--- config.mk ---
export PLATFORM = asap7
export DESIGN_NAME = mux2_arbiter
export DESIGN_NICKNAME = d
export VERILOG_FILES = /design/src/rtl/mux2_arbiter_pkg.sv /design/src/rtl/mux2_arbiter_mux2.sv /design/src/rtl/mux2_arbiter.sv
export SDC_FILE = /design/constraint.sdc
export NUM_CORES = 1
export LEC_CHECK = 0
export ABC_AREA = 1
export BUFFER_PORTS_ARGS = -buffer_cell BUFx2_ASAP7_75t_R
export CAP_MARGIN = 20
export CORE_UTILIZATION = 49
export CORNER = WC
export DETAILED_ROUTE_END_ITERATION = 12
export PLACE_DENSITY = 0.81
export SLEW_MARGIN = 20
export SYNTH_ARGS = -nofsm -noshare
export SYNTH_HDL_FRONTEND = slang
export SYNTH_SLANG_ARGS = --single-unit
--- constraint.sdc ---
# times in ps, capacitances in fF
create_clock -name clk -period 510 [get_ports clk]
set_clock_uncertainty 20 [all_clocks]
set_input_delay 25.5 -clock clk [delete_from_list [all_inputs] [get_ports clk]]
set_output_delay 25.5 -clock clk [all_outputs]
set_load 5 [all_outputs]
--- src/rtl/mux2_arbiter_pkg.sv ---
// Shared definitions for the two-source round-robin mux arbiter: FSM
// encodings and the sizing helper for the stall/timeout counter.
package mux2_arbiter_pkg;

    typedef enum logic [1:0] {
        IDLE = 2'd0,
        OWN0 = 2'd1,
        OWN1 = 2'd2
    } state_e;

    // Counter must be able to hold TIMEOUT itself without wrapping.
    function automatic int cnt_width(input int timeout);
        return $clog2(timeout + 1);
    endfunction

endpackage

--- src/rtl/mux2_arbiter_mux2.sv ---
// One-bit 2:1 mux cell; the arbiter stamps out one per datapath bit.
module mux2_arbiter_mux2 (
    input  logic a_i,
    input  logic b_i,
    input  logic s_i,
    output logic y_o
);
    assign y_o = s_i ? b_i : a_i;
endmodule

--- src/rtl/mux2_arbiter.sv ---
// Round-robin arbiter steering two packet sources onto one output channel.
// A grant is held until the owner's last beat is accepted or it stalls out.
module mux2_arbiter
    import mux2_arbiter_pkg::*;
#(
    parameter int WIDTH   = 8,
    parameter int TIMEOUT = 8
) (
    input  logic             clk,
    input  logic             rst,
    input  logic             req0,
    input  logic [WIDTH-1:0] data0,
    input  logic             last0,
    input  logic             req1,
    input  logic [WIDTH-1:0] data1,
    input  logic             last1,
    input  logic             out_ready,
    output logic             gnt0,
    output logic             gnt1,
    output logic             sel,
    output logic             out_valid,
    output logic [WIDTH-1:0] out_data,
    output logic             out_last,
    output logic             busy,
    output logic             timeout_err
);
    localparam int            CW       = cnt_width(TIMEOUT);
    localparam logic [CW-1:0] CNT_LAST = CW'(TIMEOUT - 1);

    state_e        state_q, state_d;
    logic          prio_q, prio_d;
    logic          sel_q, sel_d;
    logic [CW-1:0] idle_cnt_q, idle_cnt_d;
    logic          granted, accept, done, tmo;
    logic [WIDTH:0] mux_a, mux_b, mux_y;

    // Datapath: last rides along as the top bit so it is steered with the data.
    assign mux_a = {last0, data0};
    assign mux_b = {last1, data1};
    for (genvar j = 0; j <= WIDTH; j++) begin : g_mux
        mux2_arbiter_mux2 u_mux (
            .a_i (mux_a[j]),
            .b_i (mux_b[j]),
            .s_i (sel_q),
            .y_o (mux_y[j])
        );
    end
    assign out_data = mux_y[WIDTH-1:0];
    assign out_last = mux_y[WIDTH];
    assign sel      = sel_q;

    assign granted   = (state_q != IDLE);
    assign out_valid = (gnt0 & req0) | (gnt1 & req1);
    assign accept    = out_valid & out_ready;
    assign done      = accept & out_last;
    assign tmo       = granted & ~out_valid & (idle_cnt_q == CNT_LAST);

    always_ff @(posedge clk) begin
        if (rst) begin
            state_q    <= IDLE;
            prio_q     <= 1'b0;
            sel_q      <= 1'b0;
            idle_cnt_q <= '0;
        end else begin
            state_q    <= state_d;
            prio_q     <= prio_d;
            sel_q      <= sel_d;
            idle_cnt_q <= idle_cnt_d;
        end
    end

    // Release on done or stall; hand straight to the other source if it is waiting.
    always_comb begin
        state_d = state_q;
        prio_d  = prio_q;
        case (state_q)
            IDLE: begin
                if (req0 && req1) state_d = prio_q ? OWN1 : OWN0;
                else if (req0)    state_d = OWN0;
                else if (req1)    state_d = OWN1;
            end
            OWN0: begin
                if (done || tmo) begin
                    prio_d  = 1'b1;
                    state_d = req1 ? OWN1 : IDLE;
                end
            end
            OWN1: begin
                if (done || tmo) begin
                    prio_d  = 1'b0;
                    state_d = req0 ? OWN0 : IDLE;
                end
            end
            default: state_d = IDLE;
        endcase

        sel_d = sel_q;
        if (state_d == OWN0)      sel_d = 1'b0;
        else if (state_d == OWN1) sel_d = 1'b1;

        idle_cnt_d = idle_cnt_q;
        if (state_d != state_q || out_valid)  idle_cnt_d = '0;
        else if (granted && idle_cnt_q != '1) idle_cnt_d = idle_cnt_q + CW'(1);
    end

    always_comb begin
        gnt0        = (state_q == OWN0);
        gnt1        = (state_q == OWN1);
        busy        = (state_q != IDLE);
        timeout_err = tmo;
    end

endmodule

--- asap7_excerpts/config.mk ---
# From asap7/config.mk (excerpt)
# A value set with ?= is a default, which the design's own settings replace.
export DONT_USE_CELLS          = *x1p*_ASAP7* *xp*_ASAP7*
export DONT_USE_CELLS          += SDF* ICG*
export PLACE_DENSITY ?= 0.60
export MIN_ROUTING_LAYER       ?= M2
export MIN_CLK_ROUTING_LAYER   ?= M4
export MAX_ROUTING_LAYER       ?= M7
--- asap7_excerpts/tech.lef ---
# From asap7/lef/asap7_tech_1x_201209.lef (excerpt)
LAYER M2
  TYPE ROUTING ;
  DIRECTION HORIZONTAL ;
  WIDTH 0.018 ;
  PITCH 0.045 0.036 ;
END M2
LAYER M3
  TYPE ROUTING ;
  DIRECTION VERTICAL ;
  PITCH 0.036 ;
  WIDTH 0.018 ;
END M3
LAYER M4
  TYPE ROUTING ;
  DIRECTION HORIZONTAL ;
  PITCH 0.048 ;
  WIDTH 0.024 ;
END M4
LAYER M5
  TYPE ROUTING ;
  DIRECTION VERTICAL ;
  PITCH 0.048 ;
  WIDTH 0.024 ;
END M5
LAYER M6
  TYPE ROUTING ;
  DIRECTION HORIZONTAL ;
  PITCH 0.064 ;
  WIDTH 0.032 ;
END M6
LAYER M7
  TYPE ROUTING ;
  DIRECTION VERTICAL ;
  PITCH 0.064 ;
  WIDTH 0.032 ;
  TYPE ROUTING ;
  DIRECTION VERTICAL ;
END M7
# From asap7/lef/asap7sc7p5t_28_R_1x_220121a.lef (excerpt)
SITE asap7sc7p5t
  CLASS CORE ;
  SIZE 0.054 BY 0.270 ;
END asap7sc7p5t
--- asap7_excerpts/setRC.tcl ---
# From asap7/setRC.tcl (excerpt)
# kohm/um and fF/um, for estimates until the routed wires are extracted.
set_layer_rc -layer M2 -resistance 4.62311E-02 -capacitance 1.84542E-01
set_layer_rc -layer M3 -resistance 3.63251E-02 -capacitance 1.53955E-01
set_layer_rc -layer M4 -resistance 2.03083E-02 -capacitance 1.89434E-01
set_layer_rc -layer M5 -resistance 1.93005E-02 -capacitance 1.71593E-01
set_layer_rc -layer M6 -resistance 1.18619E-02 -capacitance 1.76146E-01
set_layer_rc -layer M7 -resistance 1.25311E-02 -capacitance 1.47030E-01
set_wire_rc -signal -resistance 3.23151E-02 -capacitance 1.73323E-01
set_wire_rc -clock -resistance 5.13971E-02 -capacitance 1.44549E-01
--- asap7_excerpts/cells.lib ---
/* Parts of the Liberty data used for synthesis and timing (excerpt, values as in the source).
   Cells: for some kinds of gate, the type with the most total area after synthesis (run 1). Some
   cells of the worst setup path after synthesis (run 1) are included. Some of that path's arcs have
   their delay table, with only the index points near the path's slews and loads. Where several
   tables fit an arc's edges, the slowest sets its delay; tables that set no delay on this path are
   left out. All files have the units and conditions of the first. Other cells, attributes and
   tables are omitted. */
/* asap7/lib/NLDM/asap7sc7p5t_AO_RVT_SS_nldm_211120.lib.gz */
library (asap7sc7p5t_AO_RVT_SS_nldm_211120) {
  delay_model : table_lookup;
  capacitive_load_unit (1,ff);
  leakage_power_unit : "1pW";
  time_unit : "1ps";
  voltage_unit : "1V";
  input_threshold_pct_fall : 50;
  input_threshold_pct_rise : 50;
  nom_temperature : 100;
  nom_voltage : 0.63;
  output_threshold_pct_fall : 50;
  output_threshold_pct_rise : 50;
  slew_lower_threshold_pct_fall : 10;
  slew_lower_threshold_pct_rise : 10;
  slew_upper_threshold_pct_fall : 90;
  slew_upper_threshold_pct_rise : 90;
  operating_conditions (PVT_0P63V_100C) {
    process : 1;
    temperature : 100;
    voltage : 0.63;
  }
  cell (AO21x1_ASAP7_75t_R) {
    area : 0.08748;
    leakage_power () {
      value : 1595.57;
    }
    pin (Y) {
      direction : output;
      function : "(A1 * A2) + (B)";
      max_capacitance : 46.08;
    }
    pin (A1) {
      direction : input;
      capacitance : 0.514506;
      rise_capacitance : 0.514506;
      fall_capacitance : 0.50706;
    }
    pin (A2) {
      direction : input;
      capacitance : 0.528252;
      rise_capacitance : 0.528014;
      fall_capacitance : 0.528252;
    }
    pin (B) {
      direction : input;
      capacitance : 0.529141;
      rise_capacitance : 0.525341;
      fall_capacitance : 0.529141;
    }
  }
}
/* asap7/lib/NLDM/asap7sc7p5t_OA_RVT_SS_nldm_211120.lib.gz */
library (asap7sc7p5t_OA_RVT_SS_nldm_211120) {
  lu_table_template (delay_template_7x7_x1) {
    variable_1 : input_net_transition;
    variable_2 : total_output_net_capacitance;
  }
  cell (OAI21x1_ASAP7_75t_R) {
    area : 0.11664;
    pin (Y) {
      direction : output;
      function : "(!A1 * !A2) + (!B)";
      max_capacitance : 46.08;
      timing () {
        related_pin : "B";
        timing_sense : negative_unate;
        timing_type : combinational;
        when : "(!A1 * A2)";
        cell_fall (delay_template_7x7_x1) {
          index_1 ("20, 40");
          index_2 ("0.72, 1.44, 2.88");
          values ( \
            "16.2831, 19.6217, 26.0018", \
            "21.2404, 25.5968, 32.918" \
          );
        }
      }
    }
    pin (A1) {
      direction : input;
      capacitance : 1.02824;
      rise_capacitance : 1.02824;
      fall_capacitance : 1.01848;
    }
    pin (A2) {
      direction : input;
      capacitance : 0.874367;
      rise_capacitance : 0.874367;
      fall_capacitance : 0.872499;
    }
    pin (B) {
      direction : input;
      capacitance : 1.16756;
      rise_capacitance : 1.16664;
      fall_capacitance : 1.16756;
    }
  }
}
/* asap7/lib/NLDM/asap7sc7p5t_SEQ_RVT_SS_nldm_220123.lib */
library (asap7sc7p5t_SEQ_RVT_SS_nldm_220123) {
  lu_table_template (delay_template_7x7) {
    variable_1 : input_net_transition;
    variable_2 : total_output_net_capacitance;
  }
  cell (DFFHQNx1_ASAP7_75t_R) {
    area : 0.2916;
    leakage_power () {
      value : 3148.24;
    }
    pin (QN) {
      direction : output;
      function : "IQN";
      max_capacitance : 46.08;
      timing () {
        related_pin : "CLK";
        timing_sense : non_unate;
        timing_type : rising_edge;
        cell_rise (delay_template_7x7) {
          index_1 ("5, 10, 20");
          index_2 ("1.44, 2.88, 5.76");
          values ( \
            "76.5347, 89.0468, 110.158", \
            "78.3365, 90.8545, 111.962", \
            "82.0118, 94.5251, 115.641" \
          );
        }
      }
    }
    pin (CLK) {
      direction : input;
      capacitance : 0.446638;
      rise_capacitance : 0.446567;
      fall_capacitance : 0.446638;
    }
    pin (D) {
      direction : input;
      capacitance : 0.524726;
      rise_capacitance : 0.524726;
      fall_capacitance : 0.518657;
    }
    ff (IQN,IQNN) {
      clocked_on : "CLK";
      next_state : "!D";
    }
  }
}
/* asap7/lib/NLDM/asap7sc7p5t_SIMPLE_RVT_SS_nldm_211120.lib.gz */
library (asap7sc7p5t_SIMPLE_RVT_SS_nldm_211120) {
  lu_table_template (delay_template_7x7_x1) {
    variable_1 : input_net_transition;
    variable_2 : total_output_net_capacitance;
  }
  cell (AND2x2_ASAP7_75t_R) {
    area : 0.08748;
    leakage_power () {
      value : 2258.46;
    }
    pin (Y) {
      direction : output;
      function : "(A * B)";
      max_capacitance : 92.16;
    }
    pin (A) {
      direction : input;
      capacitance : 0.447496;
      rise_capacitance : 0.447496;
      fall_capacitance : 0.437154;
    }
    pin (B) {
      direction : input;
      capacitance : 0.490388;
      rise_capacitance : 0.489888;
      fall_capacitance : 0.490388;
    }
  }
  cell (NAND2x2_ASAP7_75t_R) {
    area : 0.1458;
    pin (Y) {
      direction : output;
      function : "(!A) + (!B)";
      max_capacitance : 92.16;
      timing () {
        related_pin : "B";
        timing_sense : negative_unate;
        timing_type : combinational;
        cell_fall (delay_template_7x7_x1) {
          index_1 ("20, 40, 80");
          index_2 ("2.88, 5.76");
          values ( \
            "17.4987, 23.9014", \
            "22.8616, 30.7435", \
            "29.7979, 40.5806" \
          );
        }
      }
    }
    pin (A) {
      direction : input;
      capacitance : 1.79122;
      rise_capacitance : 1.79122;
      fall_capacitance : 1.73033;
    }
    pin (B) {
      direction : input;
      capacitance : 1.91095;
      rise_capacitance : 1.91095;
      fall_capacitance : 1.90864;
    }
  }
  cell (NOR2x2_ASAP7_75t_R) {
    area : 0.1458;
    pin (Y) {
      direction : output;
      function : "(!A * !B)";
      max_capacitance : 92.16;
      timing () {
        related_pin : "A";
        timing_sense : negative_unate;
        timing_type : combinational;
        cell_fall (delay_template_7x7_x1) {
          index_1 ("20, 40");
          index_2 ("1.44, 2.88");
          values ( \
            "17.3394, 21.0261", \
            "23.4837, 28.217" \
          );
        }
      }
    }
    pin (A) {
      direction : input;
      capacitance : 1.81013;
      rise_capacitance : 1.75854;
      fall_capacitance : 1.81013;
    }
    pin (B) {
      direction : input;
      capacitance : 1.92722;
      rise_capacitance : 1.92722;
      fall_capacitance : 1.9247;
    }
  }
  cell (OR2x4_ASAP7_75t_R) {
    area : 0.11664;
    pin (Y) {
      direction : output;
      function : "(A) + (B)";
      max_capacitance : 184.32;
      timing () {
        related_pin : "B";
        timing_sense : positive_unate;
        timing_type : combinational;
        cell_fall (delay_template_7x7_x1) {
          index_1 ("20, 40");
          index_2 ("2.88, 5.76");
          values ( \
            "53.5416, 59.776", \
            "59.5258, 65.7632" \
          );
        }
      }
    }
    pin (A) {
      direction : input;
      capacitance : 0.47096;
      rise_capacitance : 0.46315;
      fall_capacitance : 0.47096;
    }
    pin (B) {
      direction : input;
      capacitance : 0.486329;
      rise_capacitance : 0.486329;
      fall_capacitance : 0.485646;
    }
  }
}
# After elaboration in Yosys (flattened, before gate mapping)
# Index checks and enable logic that the tools add are counted.
[word_totals]
mem_count = 0
mem_bits_rw = 0
input_bits = 23
mem_bits_ro = 0
latch_bits = 0
ff_bits = 8
[op_classes]
n_div = 0
shift = 0
n_reduce_logical = 10
eq_ne = 9
mul = 0
magnitude_cmp = 0
muxes = 21
bitwise = 8
addsub = 1
[op_table]
columns = ["operator", "count"]
rows = [
  ["$mux W2", 7],
  ["$mux W1", 12],
  ["$and A1 B1 Y1", 6],
  ["$pmux W2 S3", 1],
  ["$add A4 B1 Y4 const B", 1],
  ["$eq A2 B1 Y1 const B", 2],
  ["$eq A2 B2 Y1 const B", 2],
  ["$eq A4 B3 Y1 const B", 1],
  ["$ne A2 B1 Y1 const B", 2],
  ["$ne A4 B4 Y1 const B", 1],
  ["$reduce_bool A2 Y1", 2],
  ["$reduce_or A2 Y1", 2],
  ["$reduce_and A3 Y1", 1],
  ["$logic_and A1 B1 Y1", 2],
  ["$logic_not A2 Y1", 1],
  ["$logic_or A1 B1 Y1", 2],
  ["$ne A2 B2 Y1", 1],
  ["$pmux W1 S2", 1],
  ["$not A1 Y1", 1],
  ["$or A1 B1 Y1", 1],
]

# Longest topological paths before layout
# Gate-level depths: netlist (run 1).
[depth]
word_depth = 12
depth_mapped = 10
depth_no_buf = 9

# Hierarchy
# Synthesis (run 1) repeated with hierarchy kept, for this count alone.
[hier_totals]
hier_cells = 112
area_unflattened_um2 = 14.274
[modules_own_cells]
columns = ["module", "area_each_um2", "seq_area_each_um2", "n_inst", "cells_per_inst"]
rows = [
  ["mux2_arbiter", 10.337, 2.333, 1, 76],
  ["mux2_arbiter_mux2", 0.437, 0.000, 9, 4],
]

# Least setup slack after synthesis (run 1)
# No wires, ideal clock.
[synth_timing]
path_kind = "register -> register"
startpoint = "reg state_q[0]"
endpoint = "reg sel_q, in the netlist sel"
synth_period_minus_slack_ps = 425.9
required_time_ps = 460.0
arrival_time_ps = 375.9
path_buffers = 1
setup_slack_ps = 84.1
setup_time_ps = 30.0
stages_incl_launch_ff = 11
cell_sequence = "DFFHQNx1 -> BUFx12f -> NAND2x2 -> NAND2x2 -> NOR2x2 -> NAND2x2 -> NAND2x2 -> AOI21x1 -> OAI21x1 -> OR2x4 -> AOI21x1"
[synth_lines]
columns = ["element", "line_no", "text"]
rows = [
  ["from (decl)", "mux2_arbiter.sv:30", "state_e state_q, state_d;"],
  ["from (signal assigned)", "mux2_arbiter.sv:65", "state_q <= state_d;"],
  ["$reduce_bool A2 Y1 (*)", "-", ""],
  ["net busy", "mux2_arbiter.sv:24", "output logic busy,"],
  ["$and A1 B1 Y1 (*) (2 in a row)", "mux2_arbiter.sv:56", "assign tmo = granted & ~out_valid & (idle_cnt_q == CNT_LAST);"],
  ["$logic_or A1 B1 Y1 (*)", "mux2_arbiter.sv:83, mux2_arbiter.sv:89", ""],
  ["$mux W2, on equally long branches", "mux2_arbiter.sv:89, mux2_arbiter.sv:83", ""],
  ["$pmux W2 S3 (*)", "mux2_arbiter.sv:76", "case (state_q)"],
  ["$eq A2 B1 Y1", "mux2_arbiter.sv:98", "if (state_d == OWN0) sel_d = 1'b0;"],
  ["$reduce_or A2 Y1 (no source line)", "-", ""],
  ["to (signal assigned)", "mux2_arbiter.sv:67", "sel_q <= sel_d;"],
  ["to (decl)", "mux2_arbiter.sv:32", "logic sel_q, sel_d;"],
]
# The timed path passes the listed nets; every way through them passes the cells marked *.
# A chain may end at the register's enable or synchronous reset.

# Worst setup path after layout (run 1)
[layout_timing]
startpoint = "reg state_q[1]"
endpoint = "reg idle_cnt_q[2]"
[layout_via]
elab_chain_cells = 12
[layout_lines]
columns = ["element", "line_no", "text"]
rows = [
  ["$eq A2 B1 Y1 or $eq A2 B2 Y1 (tied branches)", "mux2_arbiter.sv:76, mux2_arbiter.sv:107, mux2_arbiter.sv:108", ""],
  ["$and A1 B1 Y1", "mux2_arbiter.sv:53", "assign out_valid = (gnt0 & req0) | (gnt1 & req1);"],
  ["$or A1 B1 Y1", "mux2_arbiter.sv:53", ""],
  ["$not A1 Y1", "mux2_arbiter.sv:56", ""],
  ["$and A1 B1 Y1 (2 in a row)", "mux2_arbiter.sv:56", ""],
  ["$logic_or A1 B1 Y1", "mux2_arbiter.sv:83, mux2_arbiter.sv:89", ""],
  ["$mux W2, on equally long branches", "mux2_arbiter.sv:89, mux2_arbiter.sv:83", ""],
  ["$pmux W2 S3", "mux2_arbiter.sv:76", ""],
  ["$ne A2 B2 Y1", "mux2_arbiter.sv:102", "if (state_d != state_q || out_valid) idle_cnt_d = '0;"],
  ["$logic_or A1 B1 Y1", "mux2_arbiter.sv:102", ""],
  ["$reduce_or A2 Y1 (no source line)", "-", ""],
  ["to (signal assigned)", "mux2_arbiter.sv:68", "idle_cnt_q <= idle_cnt_d;"],
  ["to (decl)", "mux2_arbiter.sv:33", "logic [CW-1:0] idle_cnt_q, idle_cnt_d;"],
]
# Parallel ways exist; a longest one is shown, timed or not.

# The excerpt's cells in the synthesized netlist (run 1)
[synth_cells_by_type]
columns = ["cell_type", "count", "area_um2"]
rows = [
  ["DFFHQNx1", 8, 2.333],
  ["AND2x2", 11, 0.962],
  ["AO21x1", 11, 0.962],
  ["NAND2x2", 6, 0.875],
  ["OAI21x1", 3, 0.350],
  ["NOR2x2", 1, 0.146],
  ["OR2x4", 1, 0.117],
  ["other types (16)", 59, 5.934],
  ["total", 100, 11.679],
]

# Worst setup path after synthesis (run 1), arc by arc
# No wires, ideal clock.
[synth_launch]
path_kind = "register -> register"
launch_clock_arrival_ps = 0.0
[synth_path_arcs]
columns = ["cell_type", "arc", "edge_in_out", "input_transition_ps", "fanout", "output_load_fF", "arc_delay_ps"]
rows = [
  ["DFFHQNx1", "CLK to QN", "rise to rise", 0.0, 1, 2.18, 81.1],
  ["BUFx12f", "A to Y", "rise to rise", 49.2, 8, 8.44, 36.9],
  ["NAND2x2", "A to Y", "rise to fall", 18.5, 5, 8.90, 30.8],
  ["NAND2x2", "B to Y", "fall to rise", 46.3, 1, 1.76, 26.0],
  ["NOR2x2", "A to Y", "rise to fall", 33.4, 2, 2.26, 23.9],
  ["NAND2x2", "A to Y", "fall to rise", 25.4, 3, 3.04, 27.5],
  ["NAND2x2", "B to Y", "rise to fall", 34.0, 6, 4.35, 25.1],
  ["AOI21x1", "A2 to Y", "fall to rise", 29.7, 2, 1.66, 27.2],
  ["OAI21x1", "B to Y", "rise to fall", 36.8, 3, 1.85, 26.7],
  ["OR2x4", "B to Y", "fall to fall", 30.1, 1, 1.06, 52.6],
  ["AOI21x1", "B to Y", "fall to rise", 19.8, 1, 0.52, 18.1],
]
[synth_path_end]
arrival_time_ps = 375.9
required_time_ps = 460.0
setup_slack_ps = 84.1

==> results of run 1 <==
-- path summary, 6_finish.rpt --
kind | start | end | depth (start not counted)
worst min-delay path | rst | state_q[1] | 4
worst max register to register | state_q[1] | idle_cnt_q[2] | 9
worst max-delay path | state_q[1] | idle_cnt_q[2] | 9
worst min register to register | prio_q | prio_q | 1
-- registers in the layout, indices dropped and copies added (netlist names) --
name        cells
idle_cnt_q      4
state_q         2
prio_q          1
sel             1
-- power by group --
group          internal [W]   total (W)  switching [W]  leakage, nW
Clock            0.00000468  0.00000978     0.00000510         2.83
Combinational     0.0000120   0.0000285      0.0000164          141
Sequential        0.0000159   0.0000177     0.00000175         20.8
Total             0.0000325   0.0000560      0.0000232          165
-- logic make-up after synthesis --
family / after synthesis
simple gates: 43
buf+inv: 25
flops: 8
xor+xnor: 2
compound gates: 22
-- cell type report --
type / instances / area (um2) / share of cell area, %
multi-input combinational: 67 / 7.48 / 50.9
timing repair buffer: 41 / 2.99 / 20.4
sequential: 8 / 2.33 / 15.9
tap: 34 / 0.991 / 6.75
inverter: 14 / 0.671 / 4.57
clock buffer: 3 / 0.219 / 1.49
-- through the flow --
stage | std cells | instance area [um2] | hold slack (ps) | worst slack [ps] | utilization, %
after global placement | 162 | 14.3 | 34.3 | 47.5 | 64.9
after detailed placement | 162 | 14.3 | 35.2 | 35.7 | 64.9
after CTS | 167 | 14.7 | 15.5 | 31.7 | 66.6
after floorplan | 100 | 11.7 | 2.03 | 84.1 | -
final | 167 | 14.7 | 19.8 | 31.0 | 66.6
after global routing | 167 | 14.7 | 18.1 | 16.7 | 66.6
-- critical path, cell delays in order (launching register included) --
cell and delay (ps):
DFFHQNx1 131, INVx3 44, NOR3x1 25, NOR2x1 38, NAND2x2 32, NAND2x2 28, AOI21x1 30, OAI21x1 30
OAI21x1 51, NOR3x1 38
-- routing by layer --
layer | up-vias | routed length [um] | share of wire (%) | track usage, %
M1 | 380 | - | - | -
M2 | 466 | 77 | 33 | 11.4
M3 | 58 | 114 | 48 | 13.2
M4 | 25 | 22 | 9.3 | 2.66
M5 | 0 | 21 | 8.9 | 4.03
M6 | 0 | 0 | 0 | 0
M7 | - | 0 | 0 | 0
-- placed cells by master (no fill, tap or decap) --
master / n
BUFx2: 44
XNOR2x2: 1
INVx1: 11
OR2x4: 1
AO21x1: 11
NOR2x2: 1
AND2x2: 11
OAI21x1: 3
NOR2x1: 5
DFFHQNx1: 8
AOI21x1: 3
AOI221x1: 2
NAND2x1: 6
NOR3x1: 6
AND3x1: 5
NAND2x2: 6
OA21x2: 3
XOR2x2: 1
INVx3: 1
NAND3x1: 2
INVx2: 2
-- what timing repair did --
item	CTS	global route
endpoints found under the setup margin	0	0
hold endpoints to repair	4	0
hold buffers	2	0
==> results_dict.tcl, run 1 <==
set metrics [dict create \
    status "complete, no violations" \
    first_pass_iters 2 \
    yosys.area_share.simple_pct 40.9 \
    cts_setup_buffers 0 \
    area_delta_synth_final_pct 25.7 \
    power_w 0.0000560 \
    hpwlAfterDp_um 201 \
    hold_viol 0 \
    clock_latency_ps 56 \
    slew-limit-headroom_pct 58.7 \
    fp-row-count 17 \
    setup_viol 0 \
    yosys_warnings 1 \
    synth_compound_area_share_pct 20.3 \
    endpoint_kind "register" \
    via_per_inst 5.56 \
    grt_pass1_wl_um 401 \
    setup_total_negative_slack_ps 0 \
    syn-instance-count 100 \
    ys_types 23 \
    crit_arrival_ps 506 \
    htree_levels 1 \
    grt_setup_unrepaired "no" \
    clk_pin_slew_ps 25 \
    ys_ff_latch 8 \
    detail-route-antenna-nets 0 \
    dieHeight_um 6.88 \
    synth_top_area_share_pct 20.0 \
    wire_per_inst_um 1.41 \
    cts_buffers 3 \
    worstPathMaxFanout 6 \
    finalMaxSlewViolations 0 \
    start_kind "register" \
    drive_gt1_share_pct 53.4 \
    gp_congestion 0.509 \
    min_period_ps 479 \
    yosys-top-cells-count "AND2x2, AO21x1, INVx1" \
    synth_comb_area_leader "simple AND/OR/NAND/NOR gates" \
    syn_avg_cell_area_um2 0.117 \
    vdd_drop_max_v 0.00148 \
    synthArstFlopShare_pct 0 \
    die_x_um 6.88 \
    hold_path_class "input port to register" \
    grt_max_degree 11 \
    clock_sinks 8 \
    synthXorXnorAreaFrac_pct 2.75 \
    clockBufferDepth 2 \
    antenna_cells 0 \
    ioPinCount 38 \
    synth-adder-area-share_pct 0 \
    seq_area_frac_synth_pct 20.0 \
    crit_type "register to register" \
    timing.final.crit_share_pct 93.9 \
    vias 929 \
    grt_usage_pct 6.39 \
    worst_pin_slew_ps 132 \
    fmax_ghz 2.09 \
    cts_resized 0 \
    synth_ff_type "DFFHQNx1" \
    io_buffers 37 \
    drc 0 \
    clockRootBuffer "BUFx2" \
    netlist_area_um2 11.7 \
    synth_top_cell_by_area "DFFHQNx1" \
    coreArea_um2 22.1 \
    power_leakage_nw 165 \
    drtIter0Drc 39 \
    grt_pass1_vias 937 \
    cts_tree "built" \
    nNetsFinal 158 \
    p_per_area_nw_per_um2 3810 \
    drv_cap 0 \
    synthTopCellsByArea "DFFHQNx1, AND2x2, AO21x1, NOR3x1, NAND2x2" \
    fillerInstances 132 \
    worstPathRequired_ps 537 \
    syn_nets 123 \
    initial_utilization_pct 52.9 \
    die-area_um2 47.3 \
    grt.overflow.total 0 \
    ff2ff_setup_slack_ps 31 \
    routed_wl_um 236 \
]
Note: power is estimated with default switching activity, not from simulation.
==> inputs of run 2 (changes only) <==
--- a/config.mk
+++ b/config.mk
@@ -7,11 +7,10 @@
 export LEC_CHECK = 0
 export ABC_AREA = 1
 export BUFFER_PORTS_ARGS = -buffer_cell BUFx2_ASAP7_75t_R
-export CAP_MARGIN = 20
-export CORE_UTILIZATION = 49
+export CORE_UTILIZATION = 44
 export CORNER = WC
 export DETAILED_ROUTE_END_ITERATION = 12
-export PLACE_DENSITY = 0.81
+export PLACE_DENSITY = 0.74
 export SLEW_MARGIN = 20
 export SYNTH_ARGS = -nofsm -noshare
 export SYNTH_HDL_FRONTEND = slang
==> results_dict.tcl, run 2 (synthesis results as in run 1) <==
set metrics [dict create \
    ioPinCount 38 \
    setup_total_negative_slack_ps 0 \
    whs_ps 16.9 \
    cts_buffers 3 \
    wire_per_inst_um 1.31 \
    clk_pin_slew_ps 23 \
    drv_cap 0 \
    grt.overflow.total 0 \
    gp_congestion 0.519 \
    coreArea_um2 24.7 \
    multi_input_area_um2 7.48 \
    timing.final.crit_share_pct 92.9 \
    start_kind "register" \
    largest_reg_flops 4 \
    regArea_um2 2.33 \
    crit_arrival_ps 502 \
    die_x_um 7.15 \
    crit_type "register to register" \
    dieHeight_um 7.15 \
    regMostFlops "idle_cnt_q" \
    routed_wl_um 222 \
    grt_setup_unrepaired "no" \
    vias 903 \
    worstPathRequired_ps 538 \
    final_common_cell "BUFx2" \
    cts_resized 0 \
    hold_path_class "input port to register" \
    hold_viol 0 \
    die-area_um2 51.1 \
    place_ws_ps 42.1 \
    clockRootBuffer "BUFx2" \
    area_delta_synth_final_pct 26.2 \
    grt_pass1_wl_um 353 \
    hpwlAfterDp_um 192 \
    grt_usage_pct 5.54 \
    initial_utilization_pct 47.3 \
    worst_pin_slew_ps 130 \
    slowest_stage "DFFHQNx1" \
    fillerInstances 144 \
    drtIter0Drc 9 \
    fp-row-count 18 \
    post-route-cell-area_um2 14.7 \
    io_buffers 37 \
    nNetsFinal 158 \
    endpoint_kind "register" \
    clock_sinks 8 \
    via_per_inst 5.34 \
    finalMaxSlewViolations 0 \
    final_cell_mix "BUFx2, INVx1, AND2x2, AO21x1, DFFHQNx1" \
    drc 0 \
    detail-route-antenna-nets 0 \
    antenna_cells 0 \
    timing.final.ws_setup_ps 36.0 \
    setup_viol 0 \
    place_area_um2 14.4 \
    htree_levels 1 \
    instances_no_fill 169 \
    crit_chain "INVx3 -> NOR3x1 -> NOR2x1 -> NAND2x2 -> NAND2x2 -> AOI21x1 -> OAI21x1 -> OAI21x1 -> NOR3x1" \
    min_period_ps 474 \
    cts_tree "built" \
    place_inst 164 \
    cpPeakStageDelay_ps 130 \
    fmax_ghz 2.11 \
    p_per_area_nw_per_um2 3780 \
    grt_pass1_vias 850 \
    top_regs "idle_cnt_q (4), state_q (2)" \
    grt_max_degree 11 \
    power_leakage_nw 165 \
    slew-limit-headroom_pct 59.4 \
    drive_gt1_share_pct 53.4 \
    clock_latency_ps 56 \
    first_pass_iters 3 \
    status "complete, no violations" \
    vdd_drop_max_v 0.00177 \
    clockBufferDepth 2 \
    worstPathMaxFanout 6 \
]
## run 2: worst paths after layout
kind	from	to	slack (ps)	cells after the start
worst max register to register	state_q[1]	idle_cnt_q[3]	36	9
worst max-delay path	state_q[1]	idle_cnt_q[3]	36	9
worst min-delay path	rst	state_q[1]	17	4
worst min register to register	prio_q	prio_q	68	1
## run 2: layer usage
layer	wire [um]	vias to the layer above	track usage, %
M7	0	-	0
M6	0	0	0
M5	23	2	3.89
M4	23	26	1.99
M3	100	56	10.4
M2	75	439	11.1
M1	-	380	-
## run 2: where the power goes
group          switching, W  internal [W]
Combinational     0.0000163     0.0000119
Sequential       0.00000166     0.0000159
Clock            0.00000508    0.00000468
Total             0.0000230     0.0000325
## run 2: per-stage QoR
step                util [%]   power, W
floorplan                  -  0.0000427
global placement        58.3  0.0000463
detailed placement      58.3  0.0000464
CTS                     59.8  0.0000563
global route            59.8  0.0000576
finish                  59.8  0.0000557
## run 2: critical path, delay by kind of cell (launching register included)
| family | cells | cell delay [ps] |
|---|---|---|
| compound gates | 3 | 107 |
| buf+inv | 1 | 43 |
| flops | 1 | 130 |
| simple gates | 5 | 162 |
## run 2: layout make-up
| class | count | share of cell area, % |
|---|---|---|
| multi-input cells | 67 | 50.7 |
| clock buffers | 3 | 1.48 |
| inverters | 14 | 4.55 |
| well taps | 36 | 7.12 |
| flip-flops and latches | 8 | 15.8 |
| repair buffers | 41 | 20.3 |
## run 2: timing repair
| item | in CTS | in global routing |
|---|---|---|
| setup buffers | 0 | 0 |
| endpoints found under the hold margin | 4 | 0 |
| hold buffers | 2 | 0 |
==> inputs of run 3 (changes only) <==
--- a/config.mk
+++ b/config.mk
@@ -11,6 +11,7 @@
 export CORNER = WC
 export DETAILED_ROUTE_END_ITERATION = 12
 export PLACE_DENSITY = 0.74
+export RECOVER_POWER = 100
 export SLEW_MARGIN = 20
 export SYNTH_ARGS = -nofsm -noshare
 export SYNTH_HDL_FRONTEND = slang
==> results_dict.tcl, run 3 (synthesis results as in run 1) <==
set metrics [dict create \
    use_m2_pct 11.1 \
    grt.overflow.total 0 \
    clock_sinks 8 \
    grt_usage_pct 5.54 \
    cts_setup_buffers 0 \
    clockRootBuffer "BUFx2" \
    hold_path_class "input port to register" \
    dieHeight_um 7.15 \
    largest_reg_flops 4 \
    routed_wl_um 222 \
    slew-limit-headroom_pct 59.4 \
    fillerInstances 145 \
    endpoint "idle_cnt_q[3]" \
    min_period_ps 474 \
    fmax_ghz 2.11 \
    timing.final.crit_share_pct 92.9 \
    hpwlAfterDp_um 192 \
    hold_viol 0 \
    crit_arrival_ps 502 \
    fp-row-count 18 \
    p_per_area_nw_per_um2 3780 \
    r2r-end "idle_cnt_q[3]" \
    grt-busiest-layer "M2" \
    setup_total_negative_slack_ps 0 \
    setup_viol 0 \
    cts_resized 0 \
    finalMaxSlewViolations 0 \
    endpoint_kind "register" \
    ioPinCount 38 \
    vdd_drop_max_v 0.00176 \
    die-area_um2 51.1 \
    vias 903 \
    clk_pin_slew_ps 23 \
    drtIter0Drc 9 \
    final_common_cell "BUFx2" \
    first_pass_iters 3 \
    place_area_um2 14.4 \
    die_x_um 7.15 \
    crit_type "register to register" \
    antenna_cells 0 \
    status "complete, no violations" \
    worstPathRequired_ps 538 \
    regMostFlops "idle_cnt_q" \
    coreArea_um2 24.7 \
    via_per_inst 5.34 \
    final_cell_mix "BUFx2, INVx1, AND2x2, AO21x1, DFFHQNx1" \
    grt_setup_unrepaired "no" \
    cts_buffers 3 \
    grt_max_degree 11 \
    grt_pass1_wl_um 353 \
    ff2ff_setup_slack_ps 36 \
    drv_cap 0 \
    clock_latency_ps 56 \
    start_kind "register" \
    power_leakage_nw 164 \
    clockBufferDepth 2 \
    wire_per_inst_um 1.31 \
    top_regs "idle_cnt_q (4), state_q (2)" \
    grt_pass1_vias 850 \
    gp_congestion 0.519 \
    worstPathMaxFanout 6 \
    htree_levels 1 \
    post-route-cell-area_um2 14.7 \
    cts_tree "built" \
    initial_utilization_pct 47.3 \
    io_buffers 37 \
    grtUsagem3_pct 10.4 \
    reg2reg_from "state_q[1]" \
    worst_pin_slew_ps 130 \
    drive_gt1_share_pct 52.6 \
    drc 0 \
    worst_r2r_path_depth 9 \
    area_delta_synth_final_pct 26.1 \
    use_m4_pct 1.99 \
    nNetsFinal 158 \
    detail-route-antenna-nets 0 \
    startpoint "state_q[1]" \
]
-- run 3: per-layer routing --
layer / routed length, um / vias up
M7: 0 / -
M6: 0 / 0
M5: 23 / 2
M4: 23 / 26
M3: 100 / 56
M2: 75 / 439
M1: - / 380
-- run 3: layout make-up --
cell class                 instances  area [um2]  area share (%)
sequential                         8        2.33            15.8
multi-input combinational         67        7.48            50.8
inverter                          14       0.656            4.46
clock buffer                       3       0.219            1.49
timing repair buffer              41        2.99            20.3
tap                               36        1.05            7.13
-- run 3: stage by stage --
step | std cells | total power (W) | utilization, % | hold slack [ps] | worst slack (ps)
final | 169 | 0.0000556 | 59.7 | 16.9 | 36.0
after floorplan | 100 | 0.0000427 | - | 2.03 | 84.1
after detailed placement | 164 | 0.0000464 | 58.3 | 35.8 | 42.1
after CTS | 169 | 0.0000563 | 59.8 | 14.5 | 36.1
after global routing | 169 | 0.0000576 | 59.7 | 17.8 | 8.84
after global placement | 164 | 0.0000463 | 58.3 | 35.1 | 48.3
-- run 3: worst min-delay path by stage --
stage	start	to	slack (ps)	cells after the start
detailed placement	rst	prio_q	36	2
global placement	rst	prio_q	35	2
global route	rst	state_q[1]	18	4
CTS	rst	prio_q	14	4
finish	rst	state_q[1]	17	4
floorplan	rst	prio_q	2	1
-- run 3: report_power, final --
group	internal, W	total [W]	leakage, nW	switching, W
Combinational	0.0000119	0.0000283	141	0.0000163
Sequential	0.0000159	0.0000176	20.8	0.00000162
Clock	0.00000468	0.00000976	2.83	0.00000508
Total	0.0000325	0.0000556	164	0.0000230
-- run 3: worst max-delay path, cell delays in order, from the launching register on --
cell and delay [ps]:
DFFHQNx1 130, INVx3 43, NOR3x1 25, NOR2x1 37, NAND2x2 33, NAND2x2 27, AOI21x1 29, OAI21x1 29
OAI21x1 49, NOR3x1 41
-- run 3: timing repair --
item / CTS / global route
hold buffers: 2 / 0
endpoints found under the hold margin: 4 / 0
setup endpoints to repair: 0 / 0
